### config.mk
export PLATFORM = ihp-sg13g2
export DESIGN_NAME = redmule_tile_sequencer
export DESIGN_NICKNAME = d
export VERILOG_FILES = /design/src/rtl/redmule_tile_sequencer.sv
export SDC_FILE = /design/constraint.sdc
export NUM_CORES = 1
export LEC_CHECK = 0
export BUFFER_PORTS_ARGS = -buffer_cell sg13g2_buf_4
export CORE_MARGIN = 18
export CORE_UTILIZATION = 40
export DETAILED_ROUTE_END_ITERATION = 10
export GPL_TIMING_DRIVEN = 0
export SLEW_MARGIN = 10
export SYNTH_ARGS = -nofsm -noshare
export SYNTH_HDL_FRONTEND = slang
export SYNTH_SLANG_ARGS = --single-unit
### constraint.sdc
create_clock -name clk_i -period 2.8 [get_ports clk_i]
set_input_delay 0.56 -clock clk_i [delete_from_list [all_inputs] [get_ports clk_i]]
set_output_delay 0.56 -clock clk_i [all_outputs]
set_load 0.01 [all_outputs]
### src/rtl/redmule_tile_sequencer.sv
// Tile sequencer for the RedMulE GEMM engine.
// Walks the row / column / depth tiling loop nest and issues one registered
// tile descriptor per valid/ready handshake, depth innermost, row outermost.
// Dimension slot 0 is depth, slot 1 is column, slot 2 is row throughout.
module redmule_tile_sequencer #(
  parameter int unsigned ARRAY_WIDTH  = 8,
  parameter int unsigned ARRAY_HEIGHT = 8,
  parameter int unsigned TILE_DEPTH   = 16,
  parameter int unsigned ITER_W       = 16,
  parameter int unsigned LFT_W        = 8
) (
  input  logic              clk_i,
  input  logic              rst_ni,
  input  logic              clear_i,
  input  logic              start_i,
  input  logic [ITER_W-1:0] x_rows_iter_i,
  input  logic [ITER_W-1:0] w_cols_iter_i,
  input  logic [ITER_W-1:0] x_cols_iter_i,
  input  logic [LFT_W-1:0]  x_rows_lftovr_i,
  input  logic [LFT_W-1:0]  w_cols_lftovr_i,
  input  logic [LFT_W-1:0]  x_cols_lftovr_i,
  output logic              tile_valid_o,
  input  logic              tile_ready_i,
  output logic [ITER_W-1:0] row_idx_o,
  output logic [ITER_W-1:0] col_idx_o,
  output logic [ITER_W-1:0] dep_idx_o,
  output logic [LFT_W-1:0]  row_len_o,
  output logic [LFT_W-1:0]  col_len_o,
  output logic [LFT_W-1:0]  dep_len_o,
  output logic              first_dep_o,
  output logic              last_dep_o,
  output logic              last_tile_o,
  output logic              busy_o,
  output logic              done_o
);

  localparam logic [1:0] ST_IDLE = 2'd0;
  localparam logic [1:0] ST_RUN  = 2'd1;
  localparam logic [1:0] ST_DONE = 2'd2;

  logic [1:0]        r_state;
  logic              r_valid;
  logic              r_done;
  logic              r_first_dep;
  logic              r_last_dep;
  logic              r_last_tile;

  // Captured job configuration
  logic [ITER_W-1:0] r_iter [3];
  logic [LFT_W-1:0]  r_lft  [3];

  // Current descriptor indices and effective lengths
  logic [ITER_W-1:0] r_idx  [3];
  logic [LFT_W-1:0]  r_len  [3];

  logic [ITER_W-1:0] w_in_iter  [3];
  logic [LFT_W-1:0]  w_in_lft   [3];
  logic [ITER_W-1:0] w_sel_iter [3];
  logic [LFT_W-1:0]  w_sel_lft  [3];
  logic [ITER_W-1:0] w_nidx     [3];
  logic [LFT_W-1:0]  w_nlen     [3];
  logic [2:0]        w_at_max;
  logic [2:0]        w_nat_max;
  logic [2:0]        w_adv;
  logic              w_idle;
  logic              w_hs;
  logic              w_start;
  logic              w_all_nz;
  logic              w_load;
  logic              w_finish;

  assign w_in_iter[0] = x_cols_iter_i;
  assign w_in_iter[1] = w_cols_iter_i;
  assign w_in_iter[2] = x_rows_iter_i;
  assign w_in_lft[0]  = x_cols_lftovr_i;
  assign w_in_lft[1]  = w_cols_lftovr_i;
  assign w_in_lft[2]  = x_rows_lftovr_i;

  assign w_idle   = (r_state == ST_IDLE);
  assign w_hs     = r_valid & tile_ready_i;
  assign w_start  = w_idle & start_i;
  assign w_all_nz = (x_rows_iter_i != '0) && (w_cols_iter_i != '0) && (x_cols_iter_i != '0);
  // A new descriptor is loaded on the first tile of a job or on every
  // accepted non-final tile; the final accepted tile ends the job.
  assign w_load   = (w_start & w_all_nz) | (w_hs & ~r_last_tile);
  assign w_finish = w_hs & r_last_tile;

  // Carry chain: depth advances on every handshake, outer dims on wrap
  assign w_adv[0] = w_hs;
  for (genvar gi = 1; gi < 3; gi++) begin : g_carry
    assign w_adv[gi] = w_adv[gi-1] & w_at_max[gi-1];
  end

  // Per-dimension next index and next effective length. In IDLE the first
  // tile is computed straight from the configuration inputs being captured.
  for (genvar gi = 0; gi < 3; gi++) begin : g_dim
    localparam int unsigned FULL = (gi == 0) ? TILE_DEPTH :
                                   (gi == 1) ? ARRAY_HEIGHT : ARRAY_WIDTH;
    assign w_sel_iter[gi] = w_idle ? w_in_iter[gi] : r_iter[gi];
    assign w_sel_lft[gi]  = w_idle ? w_in_lft[gi]  : r_lft[gi];
    assign w_at_max[gi]   = (r_idx[gi] == r_iter[gi] - ITER_W'(1));
    assign w_nidx[gi]     = w_idle        ? '0 :
                            !w_adv[gi]    ? r_idx[gi] :
                            w_at_max[gi]  ? '0 : r_idx[gi] + ITER_W'(1);
    assign w_nat_max[gi]  = (w_nidx[gi] == w_sel_iter[gi] - ITER_W'(1));
    assign w_nlen[gi]     = (w_nat_max[gi] && (w_sel_lft[gi] != '0)) ?
                            w_sel_lft[gi] : LFT_W'(FULL);
  end

  // Control FSM: IDLE -> RUN/DONE on start, RUN -> DONE on last tile, DONE -> IDLE
  always_ff @(posedge clk_i or negedge rst_ni) begin
    if (!rst_ni) begin
      r_state <= ST_IDLE;
      r_valid <= 1'b0;
      r_done  <= 1'b0;
    end else if (clear_i) begin
      r_state <= ST_IDLE;
      r_valid <= 1'b0;
      r_done  <= 1'b0;
    end else begin
      r_done <= 1'b0;
      case (r_state)
        ST_IDLE: begin
          if (start_i) begin
            if (w_all_nz) begin
              r_state <= ST_RUN;
              r_valid <= 1'b1;
            end else begin
              r_state <= ST_DONE;
              r_done  <= 1'b1;
            end
          end
        end
        ST_RUN: begin
          if (w_finish) begin
            r_state <= ST_DONE;
            r_valid <= 1'b0;
            r_done  <= 1'b1;
          end
        end
        ST_DONE: r_state <= ST_IDLE;
        default: r_state <= ST_IDLE;
      endcase
    end
  end

  // Configuration capture on an accepted start
  always_ff @(posedge clk_i or negedge rst_ni) begin
    if (!rst_ni) begin
      for (int k = 0; k < 3; k++) begin
        r_iter[k] <= '0;
        r_lft[k]  <= '0;
      end
    end else if (clear_i) begin
      for (int k = 0; k < 3; k++) begin
        r_iter[k] <= '0;
        r_lft[k]  <= '0;
      end
    end else if (w_start) begin
      for (int k = 0; k < 3; k++) begin
        r_iter[k] <= w_in_iter[k];
        r_lft[k]  <= w_in_lft[k];
      end
    end
  end

  // Descriptor registers: loaded together so all fields share one latency
  always_ff @(posedge clk_i or negedge rst_ni) begin
    if (!rst_ni) begin
      for (int k = 0; k < 3; k++) begin
        r_idx[k] <= '0;
        r_len[k] <= '0;
      end
      r_first_dep <= 1'b0;
      r_last_dep  <= 1'b0;
      r_last_tile <= 1'b0;
    end else if (clear_i || w_finish) begin
      for (int k = 0; k < 3; k++) begin
        r_idx[k] <= '0;
        r_len[k] <= '0;
      end
      r_first_dep <= 1'b0;
      r_last_dep  <= 1'b0;
      r_last_tile <= 1'b0;
    end else if (w_load) begin
      for (int k = 0; k < 3; k++) begin
        r_idx[k] <= w_nidx[k];
        r_len[k] <= w_nlen[k];
      end
      r_first_dep <= (w_nidx[0] == '0);
      r_last_dep  <= w_nat_max[0];
      r_last_tile <= &w_nat_max;
    end
  end

  assign tile_valid_o = r_valid;
  assign dep_idx_o    = r_idx[0];
  assign col_idx_o    = r_idx[1];
  assign row_idx_o    = r_idx[2];
  assign dep_len_o    = r_len[0];
  assign col_len_o    = r_len[1];
  assign row_len_o    = r_len[2];
  assign first_dep_o  = r_first_dep;
  assign last_dep_o   = r_last_dep;
  assign last_tile_o  = r_last_tile;
  assign busy_o       = (r_state != ST_IDLE);
  assign done_o       = r_done;

endmodule
Word-level counts from Yosys, hierarchy flattened
Index checks and enable logic that the tools add are counted.

operators by class
  add/sub/neg operators = 9
  $mul = 0
  div/mod/pow operators = 0
  $lt $le $gt $ge = 0
  equal/unequal tests = 10
  shift-type cells = 0
  muxes and demuxes = 47
  bitwise gates (word level) = 9
  reduce and logical (&&, ||, !) cells = 21

operators with widths
  operator               count
  $mux 16                12
  $mux 48                4
  $eq 16x16->1           6
  $mux 24                4
  $sub 16x1->16 const B  6
  $add 16x1->16 const B  3
  $mux 8                 6
  $reduce_bool 16->1     3
  $reduce_bool 8->1      3
  $logic_not 16->1       1
  $mux 1                 14
  $mux 2                 4
  $and 1x1->1            7
  $ne 3x3->1 const B     2
  $reduce_bool 2->1      3
  $logic_and 1x1->1      5
  $pmux 1 s2             2
  $pmux 2 s2             1
  $reduce_and 4->1       1
  $ne 3x2->1 const B     1
  $reduce_and 3->1       1
  $reduce_bool 3->1      1
  $eq 2x1->1 const B     1
  $logic_not 2->1        1
  other kinds (4)        4

storage, ports and cells
  bits in registers = 151
  latch bits = 0
  RAM bits = 0
  bits in read-only memories = 0
  bits of input ports = 77
  output and inout bits = 78
  logic and storage cells = 114
  memories = 0

Depth between registers and ports, before layout
Gate-level depths: netlist of the first run.

  depth after elaboration = 11
  depth in mapped cells = 19
  mapped depth without buffers = 13

Worst setup path before layout of the first run
No wires, ideal clock.

  path type = input port to flip-flop
  from = input port x_rows_iter_i[0]
  to = register r_len, in the netlist row_len_o[1]
  setup time = 127 ps
  arrival time = 2590 ps
  data required time = 2673 ps
  path slack = 82 ps
  stages on the path = 17
  path buffers = 5
  cells stage by stage = buf_1 > or2_1 > mux2_1 > buf_1 > or4_1 > buf_2 > nor3_1 > mux2_1 > and2_1 > buf_1 > or4_1 > a22oi_1 > o21ai_1 > a221oi_1 > nand4_1 > buf_4 > o21ai_1

on the way
  longest elaborated chain between the ends = 7
  elaborated cells on any way between the ends = 13
  those cells by class = 1 x add/sub; 1 x eq/ne; 4 x mux; 2 x bitwise; 5 x reduce/logical

RTL lines
  what                             RTL line  RTL
  from (decl)                      16        input logic [ITER_W-1:0] x_rows_iter_i,
  $mux 16                          99        assign w_sel_iter[gi] = w_idle ? w_in_iter[gi] : r_iter[gi];
  $sub 16x1->16                    105       assign w_nat_max[gi] = (w_nidx[gi] == w_sel_iter[gi] - ITER_W'(1));
  $eq 16x16->1                     105
  $logic_and 1x1->1                106       assign w_nlen[gi] = (w_nat_max[gi] && (w_sel_lft[gi] != '0)) ?
  $mux 8                           106
  $mux 24                          185       end else if (w_load) begin
  $mux 24                          177       end else if (clear_i || w_finish) begin
  to (signal, indexed assignment)  188       r_len[k] <= w_nlen[k];
  to (decl)                        54        logic [LFT_W-1:0] r_len [3];

Several ways; a longest one is shown, not always the timed one. The select of a mux whose other input is x is not followed.
A chain may end at the register's enable or synchronous reset.

Worst setup path after layout of the first run
  from = register r_iter[32] (netlist bit)
  to = register r_len, in the netlist col_len_o[3]

on the way
  longest elaborated chain between the ends = 10

RTL lines
  what                               RTL line  RTL
  from (decl)                        49        logic [ITER_W-1:0] r_iter [3];
  from (signal, indexed assignment)  161       r_iter[k] <= w_in_iter[k];
  $sub 16x1->16                      101       assign w_at_max[gi] = (r_idx[gi] == r_iter[gi] - ITER_W'(1));
  $eq 16x16->1                       101
  $and 1x1->1                        91        assign w_adv[gi] = w_adv[gi-1] & w_at_max[gi-1];
  $mux 16                            103       !w_adv[gi] ? r_idx[gi] :
  $mux 16                            102       assign w_nidx[gi] = w_idle ? '0 :
  $eq 16x16->1                       105
  $logic_and 1x1->1                  106
  $mux 8                             106
  $mux 24                            185
  $mux 24                            177

Every way passes these cells. The select of a mux whose other input is x is not followed.

==> summary.txt, run 1 <==
Power
  • Pwr/cell area: 219 nW/µm²
  • Leakage power: 2140 nW
  • Peak VDD IR: 0.00482 V
  • Final Power: 7.55 mW

Die
  • Starting Density: 40.8%
  • Cell row count: 67
  • Die Ht: 294 µm
  • DIE AREA: 86300 µm²
  • Die width: 294 µm
  • Boundary Pins: 155
  • N_taps: 0
  • Core ar.: 65200 µm²

Critical path
  • Reg2Reg Depth: 23
  • Crit path top cell by count: buf_16
  • R2r startpoint: r_iter[32]
  • Critical Path RT: 3.06 ns
  • Crit Path Class: register to register
  • CP peak stage delay: 0.28 ns
  • R2R Path End: col_len_o[3]
  • Max FO, Critical Path: 8
  • Critical Path Slowest Stage Cell: nand4_1
  • WP data arrival: 3.57 ns
  • Crit start category: register
  • Reg-to-reg setup timing slack: -0.50 ns
  • Critical path cell sequence: buf_8 -> nor4_2 -> buf_2 -> a21oi_2 -> or4_1 -> a221oi_1 -> nand4_1 -> buf_4 -> buf_16 -> buf_16 -> buf_16 -> buf_16 -> buf_16 -> nor4_2 -> buf_1 -> xor2_1 -> a22oi_1 -> nand4_1 -> buf_2 -> nand2_2 -> nand4_1 -> buf_4 -> a21o_1
  • Worst setup EP type: register
  • Family with the most delay on the worst path: simple AND/OR/NAND/NOR gates
  • Worst Path Buf+Inv: 11

Min path
  • Hold Path Depth: 2
  • Hold endpoint: dep_len_o[0]
  • Hold Path Class: register to register
  • Hold Path Origin: dep_len_o[0]

Clocking
  • CTS Buf Count: 49
  • Clk slew on worst S/H paths: 0.03 ns
  • Clk buf depth: 3
  • CTS tree: done
  • Hold buffers post-CTS: 0
  • CTS root buf: buf_8
  • Clock latency on the worst-skew pair: 0.38 ns
  • CTS Sinks: 151
  • CTS HTree Levels: 5

Synth
  • Synthesized flop and latch total: 151
  • Synth Instances: 2099
  • Synth top area cells: dfrbpq_1, nand2_1, mux2_1
  • Syn_nets: 2176
  • Largest area contributor in the synthesized netlist: dfrbpq_1
  • Yosys warns: 1
  • Sequential area share after synthesis: 27.8%
  • Post-Syn Area per Cell: 12.7 µm²
  • Share of the synthesized area in the top cell type: 27.8%
  • Synth Cell Area: 26600 µm²
  • Yosys cell types: 36

Timing
  • Final setup violation count: 53
  • Crit path time final: 3.30 ns
  • Slew Viols, Final: 0
  • RSZ-0062 raised after global routing: yes
  • Clk_skew: 0.0101 ns
  • Crit share post-route: 118%
  • Fin. Hold Viols: 0
  • Max-fanout violation count: 1
  • Worst slew margin: 81.1%
  • Worst Max-Slew Pin Slew: 0.475 ns
  • Fmax: 303 MHz
  • Worst setup margin: -0.505 ns

GRT
  • Total track usage: 13.1%
  • Initial antenna violation count: 0
  • Total grt overflow: 0
  • Vias in the first global route: 16900
  • Pin count of the biggest net entering global routing: 17
  • First-pass GRT wire length: 128000 µm

Final layout
  • Share of cells above drive strength 1: 18.4%
  • Post-layout util: 52.8%
  • Most frequent cells in the layout: buf_1, nand2_1, buf_4
  • Final Instance Area: 34400 µm²
  • Most common cell after layout, fill and taps aside: buf_1
  • # diodes: 0
  • Fillers: 3801
  • Nets: 2656
  • Register Area: 7410 µm²
  • Area of the multi-input gates: 16700 µm²
  • Layout area overhead: 29.4%

Route
  • Number of DRC markers in iteration 0: 1846
  • Metal2 WL: 39300 µm
  • DRC Markers: 0
  • Routed WL: 88900 µm
  • DR WL/cell: 34.4 µm
  • Metal4 Routed Length: 9140 µm
  • Top sig layer: Metal5
  • Vias: 18000
  • Vias per inst: 6.98
  • Initial DRT Pass Iterations: 7
  • Metal3 wire length: 40000 µm
  • Post-DRT Antenna Nets: 0

Placement
  • Port Buffer Count: 127
  • Area post-placement: 29400 µm²
  • Half-perimeter wire length after placement: 69000 µm
  • Routability cong.: 0.566

Run status
  • Failing checks: max-fanout violations, negative setup slack
  • Status: complete, but fails checks

Flow run
  • Max-cap violations: 0
## metrics by stage
step | hold WS (ns) | setup WS [ns] | setup TNS [ns] | instances
floorplan | 0.278 | 0.0825 | 0 | 2099
global placement | 0.282 | -0.613 | -35.23 | 2226
detailed placement | 0.284 | -2.00 | -147.38 | 2365
CTS | 0.292 | -0.325 | -5.29 | 2527
global route | 0.302 | -0.668 | -19.49 | 2586
finish | 0.291 | -0.505 | -12.18 | 2586
## per-layer routing
layer / GRT usage, % / vias to the layer above
Metal4: 2.02 / 49
Metal1: - / 8327
Metal5: 0 / -
Metal2: 30.0 / 8484
Metal3: 21.3 / 1186
## cell families after synthesis
logic type,count (synthesis),share of synthesized area (%)
XOR/XNOR,116,6.33
buffers and inverters,355,10.9
AND/OR/NAND/NOR,979,34.0
multiplexers,84,5.73
flip-flops,151,27.8
AO/OA/AOI/OAI,414,15.2
## layout make-up
cell class	count	share of cell area (%)
multi-input cells	1593	48.6
flip-flops and latches	151	21.5
repair buffers	444	16.0
plain buffers	275	8.35
clock buffers	49	4.37
inverters	65	1.05
clock inverters	9	0.142
## cells in the mapped netlist, drive strengths merged
cell      n
or3      12
xor2     42
xnor2    74
nor2    130
dfrbpq  151
nand4    52
and2     50
or2      16
nor2b    32
and4     27
buf     290
inv      65
mux2     84
and3     28
a22oi    31
nand2b   22
nand3    71
nand2   310
or4      31
nor4     90
a21o     27
nand3b   21
o21ai   164
a221oi   23
a21oi   169
nor3     87
## flip-flops by register name, indices dropped and copies added (netlist names)
signal,count
r_iter,48
r_lft,24
row_idx_o,16
first_dep_o,1
r_state,2
row_len_o,8
tile_valid_o,1
last_dep_o,1
done_o,1
last_tile_o,1
col_len_o,8
col_idx_o,16
dep_len_o,8
dep_idx_o,16
## worst register-to-register path: stages, from the launching register on
cell      delay, ns
dfrbpq_2       0.19
buf_8          0.08
nor4_2         0.21
buf_2          0.13
a21oi_2        0.05
or4_1          0.21
a221oi_1       0.19
nand4_1        0.25
buf_4          0.16
buf_16         0.08
buf_16         0.08
buf_16         0.07
buf_16         0.07
buf_16         0.07
nor4_2         0.16
buf_1          0.13
xor2_1         0.07
a22oi_1        0.10
nand4_1        0.13
buf_2          0.12
nand2_2        0.03
nand4_1        0.28
buf_4          0.19
a21o_1         0.13
## where the power goes
part / switching, mW / total [mW] / internal, mW
registers: 0.0256 / 3.04 / 3.01
clock network: 0.880 / 2.59 / 1.71
logic: 1.07 / 1.92 / 0.851
total: 1.98 / 7.55 / 5.57
## how the worst max path moves through the flow
stage                           from           end  slack [ns]  cells after the start
floorplan           x_rows_iter_i[0]  row_len_o[1]        0.08                     17
global placement    x_rows_iter_i[0]  row_len_o[5]       -0.61                     16
detailed placement        r_state[0]  col_len_o[3]       -2.00                     22
CTS                       r_iter[33]  row_len_o[0]       -0.33                     19
global route            row_idx_o[1]  row_len_o[1]       -0.67                     31
finish                    r_iter[32]  col_len_o[3]       -0.50                     23
## timing repair
item / 4_1_cts / 5_1_grt
setup endpoints to repair: 149 / 131
setup buffers: 124 / 77
gates resized for setup: 196 / 127
pin swaps: 65 / 67
No activity file was read; power rests on OpenSTA's default activity.
==> inputs of run 2 (changes only) <==
--- a/config.mk
+++ b/config.mk
@@ -6,10 +6,10 @@
 export NUM_CORES = 1
 export LEC_CHECK = 0
 export BUFFER_PORTS_ARGS = -buffer_cell sg13g2_buf_4
-export CORE_MARGIN = 18
-export CORE_UTILIZATION = 40
+export CORE_UTILIZATION = 47
 export DETAILED_ROUTE_END_ITERATION = 10
 export GPL_TIMING_DRIVEN = 0
+export PLACE_DENSITY = 0.73
 export SLEW_MARGIN = 10
 export SYNTH_ARGS = -nofsm -noshare
 export SYNTH_HDL_FRONTEND = slang
==> run 2 against run 1 <==
  * The run still ends with max-fanout violations, negative setup slack unresolved
  * Global-route usage increased by 1.5 points
  * Count of clock-buffer cells in the layout unchanged
  * Clock skew decreased by 0.0013 ns
  * Final area down 0.28%
  * Flip-flop and latch count unchanged
  * Combinational power hardly changed
  * Die area shrank 14%
  * Register-to-register slack improved by 0.06 ns
  * Via count grew 1.3%
  * Fmax rose by 1.8%
  * Largest cell class unchanged
==> summary.txt, run 2 (synthesized netlist as in run 1, its figures left out) <==
GRT
  • Initial antenna violation count: 0
  • Vias in the first global route: 16700
  • Total grt overflow: 0
  • Total track usage: 14.6%
  • First-pass GRT wire length: 124000 µm
  • Pin count of the biggest net entering global routing: 17

Die
  • Die Ht: 273 µm
  • Boundary Pins: 155
  • Core ar.: 55600 µm²
  • DIE AREA: 74400 µm²
  • Cell row count: 62
  • Starting Density: 47.8%
  • Die width: 273 µm
  • N_taps: 0

Final layout
  • Share of cells above drive strength 1: 18.5%
  • Nets: 2633
  • Biggest regs: r_iter x48, r_lft x24
  • Reg with most FFs: r_iter
  • Layout area overhead: 29.0%
  • Finished Layout Cells: 2563
  • # diodes: 0
  • Most frequent cells in the layout: buf_1, nand2_1, buf_4
  • Largest register FFs: 48
  • Final Instance Area: 34300 µm²
  • Most common cell after layout, fill and taps aside: buf_1

Clocking
  • Clk buf depth: 3
  • Clk slew on worst S/H paths: 0.03 ns
  • CTS tree: done
  • CTS Sinks: 151
  • CTS root buf: buf_8
  • CTS HTree Levels: 5
  • Hold buffers post-CTS: 0
  • CTS Buf Count: 49
  • Clock latency on the worst-skew pair: 0.38 ns

Placement
  • Port Buffer Count: 127
  • Routability cong.: 0.577
  • Half-perimeter wire length after placement: 65100 µm
  • Area post-placement: 29400 µm²
  • Placed cells: 2362

Route
  • Vias: 18300
  • Post-DRT Antenna Nets: 0
  • Initial DRT Pass Iterations: 5
  • Metal3 wire length: 38300 µm
  • Number of DRC markers in iteration 0: 1747
  • Metal4 Routed Length: 10700 µm
  • Vias per inst: 7.13
  • DRC Markers: 0
  • DR WL/cell: 33.8 µm
  • Metal2 WL: 37300 µm
  • Routed WL: 86600 µm
  • Top sig layer: Metal5

Timing
  • Worst setup margin: -0.447 ns
  • Crit path time final: 3.25 ns
  • Fin. Hold Viols: 0
  • RSZ-0062 raised after global routing: yes
  • Final setup violation count: 49
  • Clk_skew: 0.00875 ns
  • Crit share post-route: 116%
  • Slew Viols, Final: 0
  • Worst Max-Slew Pin Slew: 0.506 ns
  • Worst slew margin: 79.8%
  • Max-fanout violation count: 1
  • Fmax: 308 MHz
  • Setup tns final: -10.35 ns

Critical path
  • Crit Path Class: register to register
  • Critical Path RT: 3.04 ns
  • Reg-to-reg setup timing slack: -0.45 ns
  • WP data arrival: 3.49 ns
  • Worst setup EP type: register
  • Max FO, Critical Path: 7
  • Crit start category: register

Min path
  • Hold Path Class: register to register

Power
  • Pwr/cell area: 219 nW/µm²
  • Leakage power: 1580 nW
  • Peak VDD IR: 0.00687 V

Run status
  • Failing checks: max-fanout violations, negative setup slack
  • Status: complete, but fails checks

Flow run
  • Max-cap violations: 0
run 2: changes by cell type in the layout (fill, tap and decap cells not counted), sizes merged:
cell  change
buf      -23
run 2: critical path: stages, from the launching register on:
cell,delay (ns)
dfrbpq_2,0.20
buf_16,0.08
nor4_2,0.13
buf_2,0.14
buf_1,0.09
a21oi_2,0.05
or4_1,0.18
a221oi_1,0.18
nand4_1,0.20
buf_4,0.14
buf_16,0.08
buf_16,0.08
buf_16,0.07
nor4_2,0.24
mux2_1,0.24
o21ai_1,0.13
nand4_1,0.17
nor4_2,0.22
nand4_1,0.23
buf_4,0.16
o21ai_1,0.10
run 2: repair_timing:
action,CTS,global route
setup endpoints to repair,148,131
setup buffers,97,72
resized for setup,209,121
pin swaps,75,66
run 2: final timing paths:
check | cells after the start | from | to
setup / recovery | 20 | r_iter[33] | row_len_o[0]
hold / removal | 2 | col_len_o[2] | col_len_o[2]
setup reg to reg | 20 | r_iter[33] | row_len_o[0]
hold reg to reg | 2 | col_len_o[2] | col_len_o[2]
max in group asynchronous | 4 | rst_ni | r_iter[39]
min in group asynchronous | 3 | rst_ni | r_lft[16]
run 2: area by class of cell:
cell class	count	area, µm²
Buffer	275	2760
Clock buffer	49	1500
Clock inverter	9	49.0
Fill cell	2901	21300
Inverter	65	361
Multi-Input combinational cell	1593	16700
Sequential cell	151	7410
Timing Repair Buffer	421	5510
run 2: per-layer routing:
metal	track usage, %	vias to the layer above
Metal1	-	8282
Metal2	33.6	8467
Metal3	23.5	1469
Metal4	2.26	54
Metal5	0	-
run 2: report_power, final:
group / internal [mW] / total [mW] / switching, mW
Sequential: 3.01 / 3.04 / 0.0297
Clock: 1.71 / 2.55 / 0.846
Combinational: 0.847 / 1.92 / 1.07
Total: 5.57 / 7.51 / 1.95
run 2: stage by stage:
step	util (%)	setup slack (ns)	hold slack (ns)	power [mW]
global route	61.7	-0.536	0.302	7.72
detailed placement	52.9	-1.99	0.280	4.54
floorplan	-	0.0825	0.278	4.02
global placement	51.2	-0.588	0.279	4.44
finish	61.7	-0.447	0.291	7.51
CTS	59.1	-0.180	0.291	7.28
==> inputs of run 3 (changes only) <==
--- a/config.mk
+++ b/config.mk
@@ -9,7 +9,8 @@
 export CORE_UTILIZATION = 47
 export DETAILED_ROUTE_END_ITERATION = 10
 export GPL_TIMING_DRIVEN = 0
-export PLACE_DENSITY = 0.73
+export PLACE_DENSITY = 0.74
+export SKIP_CTS_REPAIR_TIMING = 1
 export SLEW_MARGIN = 10
 export SYNTH_ARGS = -nofsm -noshare
 export SYNTH_HDL_FRONTEND = slang
==> run 3 against run 2 <==
  * The flow still finishes with violations (max-fanout violations, negative setup slack)
  * Die area unchanged
  * Routed wire length fell by 3.6%
  * Clock skew grew 0.0038 ns
  * Via count is 2.6% lower
  * Global-route usage is 0.55 points lower
  * Register-to-register slack gained 0.02 ns
  * Sequential power hardly changed
  * Count of clock-buffer cells in the layout unchanged
  * Power shrank 1.6%
  * Largest cell class unchanged
  * Final cell count shrank 2.0%
  * Clock power about the same
==> summary.txt, run 3 (synthesized netlist as in run 1, its figures left out) <==
Route
  • Number of DRC markers in iteration 0: 1912
  • Initial DRT Pass Iterations: 5
  • Metal4 Routed Length: 10200 µm
  • Vias per inst: 7.08
  • DR WL/cell: 33.2 µm
  • Metal2 WL: 35800 µm
  • Metal3 wire length: 36800 µm
  • DRC Markers: 0
  • Vias: 17800
  • Routed WL: 83500 µm
  • Post-DRT Antenna Nets: 0

Min path
  • Hold Path Class: register to register

Placement
  • Port Buffer Count: 127
  • Setup Slack @ Placement: -1.95 ns
  • Half-perimeter wire length after placement: 64900 µm
  • Area post-placement: 29400 µm²
  • Routability cong.: 0.569

Critical path
  • WP data arrival: 3.47 ns
  • Critical Path RT: 3.05 ns
  • Crit start category: register
  • Crit Path Class: register to register
  • Max FO, Critical Path: 7
  • Worst setup EP type: register

Power
  • Leakage power: 1630 nW
  • Seq pwr share: 41.0%
  • Pwr/cell area: 224 nW/µm²
  • Part of the power in the clock network: 34.9%
  • Pint: 5.47 mW
  • NetSw: 1.93 mW
  • Peak VDD IR: 0.00576 V
  • Switch share: 26.0%
  • Proportion of power drawn by combinational gates: 24.1%
  • Final Power: 7.40 mW

Timing
  • Worst setup margin: -0.423 ns
  • Fin. Hold Viols: 0
  • RSZ-0062 raised after global routing: yes
  • Slew Viols, Final: 0
  • Crit path time final: 3.22 ns
  • Final setup violation count: 26
  • Max-fanout violation count: 1
  • Clk_skew: 0.0126 ns
  • Worst Max-Slew Pin Slew: 0.470 ns
  • Worst slew margin: 81.2%
  • Fmax: 310 MHz
  • Crit share post-route: 115%

Die
  • Die width: 273 µm
  • Cell row count: 62
  • Die Ht: 273 µm
  • DIE AREA: 74400 µm²
  • Starting Density: 47.8%
  • N_taps: 0
  • Core ar.: 55600 µm²
  • Boundary Pins: 155

Run status
  • Failing checks: max-fanout violations, negative setup slack
  • Status: complete, but fails checks

Final layout
  • Most common cell after layout, fill and taps aside: buf_1
  • Layout area overhead: 24.3%
  • Largest register FFs: 48
  • Biggest regs: r_iter x48, r_lft x24
  • Fillers: 3024
  • Most frequent cells in the layout: buf_1, nand2_1, buf_4
  • Nets: 2582
  • Share of cells above drive strength 1: 16.6%
  • Final Instance Area: 33100 µm²
  • Reg with most FFs: r_iter
  • # diodes: 0

Clocking
  • CTS HTree Levels: 5
  • CTS Sinks: 151
  • CTS Buf Count: 49
  • Clk buf depth: 3
  • CTS root buf: buf_8
  • Clock latency on the worst-skew pair: 0.39 ns
  • Clk slew on worst S/H paths: 0.03 ns
  • CTS tree: done

GRT
  • First-pass GRT wire length: 120000 µm
  • Total track usage: 14.0%
  • Total grt overflow: 0
  • Initial antenna violation count: 0
  • Vias in the first global route: 16200
  • Pin count of the biggest net entering global routing: 17

Flow run
  • Max-cap violations: 0
## run 3: cell count changes in the layout (fill, tap and decap cells not counted), sizes merged
cell,before,now
buf,745,694
## run 3: per-layer routing
layer | part of all wire [%] | track usage (%) | up-vias
Metal5 | 0.75 | 0 | -
Metal4 | 12 | 1.72 | 71
Metal3 | 44 | 22.8 | 1360
Metal2 | 43 | 32.6 | 8191
Metal1 | - | - | 8173
## run 3: worst paths after layout
kind,depth (start not counted),from,endpoint,slack [ns]
min,2,row_len_o[2],row_len_o[2],0.29
max in group asynchronous,6,rst_ni,r_lft[3],1.42
max reg2reg,19,r_iter[33],row_len_o[4],-0.42
max,19,r_iter[33],row_len_o[4],-0.42
min in group asynchronous,3,rst_ni,row_idx_o[7],0.75
min reg2reg,2,row_len_o[2],row_len_o[2],0.29
## run 3: critical path, cell delays in order, from the launching register on
cell and delay (ns):
dfrbpq_2 0.20, buf_16 0.08, nor4_2 0.24, buf_1 0.14, nand2_2 0.06, mux2_1 0.15, a221oi_1 0.20, nand4_1 0.21
buf_4 0.15, buf_16 0.08, buf_16 0.08, buf_1 0.08, nor4_2 0.20, mux2_1 0.22, o21ai_1 0.12, nand4_1 0.17
nor4_2 0.25, nand4_1 0.21, buf_4 0.16, o21ai_1 0.09
## run 3: power groups by stage
stage,clock network (mW),registers (mW),logic [mW]
2_1_floorplan,0,3.06,0.964
4_1_cts,2.57,3.03,1.49
3_3_place_gp,0,3.06,1.37
3_5_place_dp,0,3.06,1.48
6_report,2.58,3.04,1.78
5_1_grt,2.69,3.04,1.89
## run 3: stage by stage
stage,utilization (%),instances,hold slack (ns),TNS (ns)
final,59.5,2512,0.288,-8.22
after global routing,59.5,2512,0.300,-12.75
after CTS,55.8,2422,0.289,-134.81
after detailed placement,53.0,2364,0.282,-127.38
after global placement,51.2,2226,0.280,-22.97
after floorplan,-,2099,0.278,0
## run 3: final cells by class
class	instances	area [µm²]	area share, %
clock buffer	49	1500	4.55
timing repair buffer	363	4430	13.4
inverter	65	359	1.09
buffer	282	2720	8.22
clock inverter	9	49.0	0.148
multi-input combinational	1593	16600	50.2
sequential	151	7410	22.4
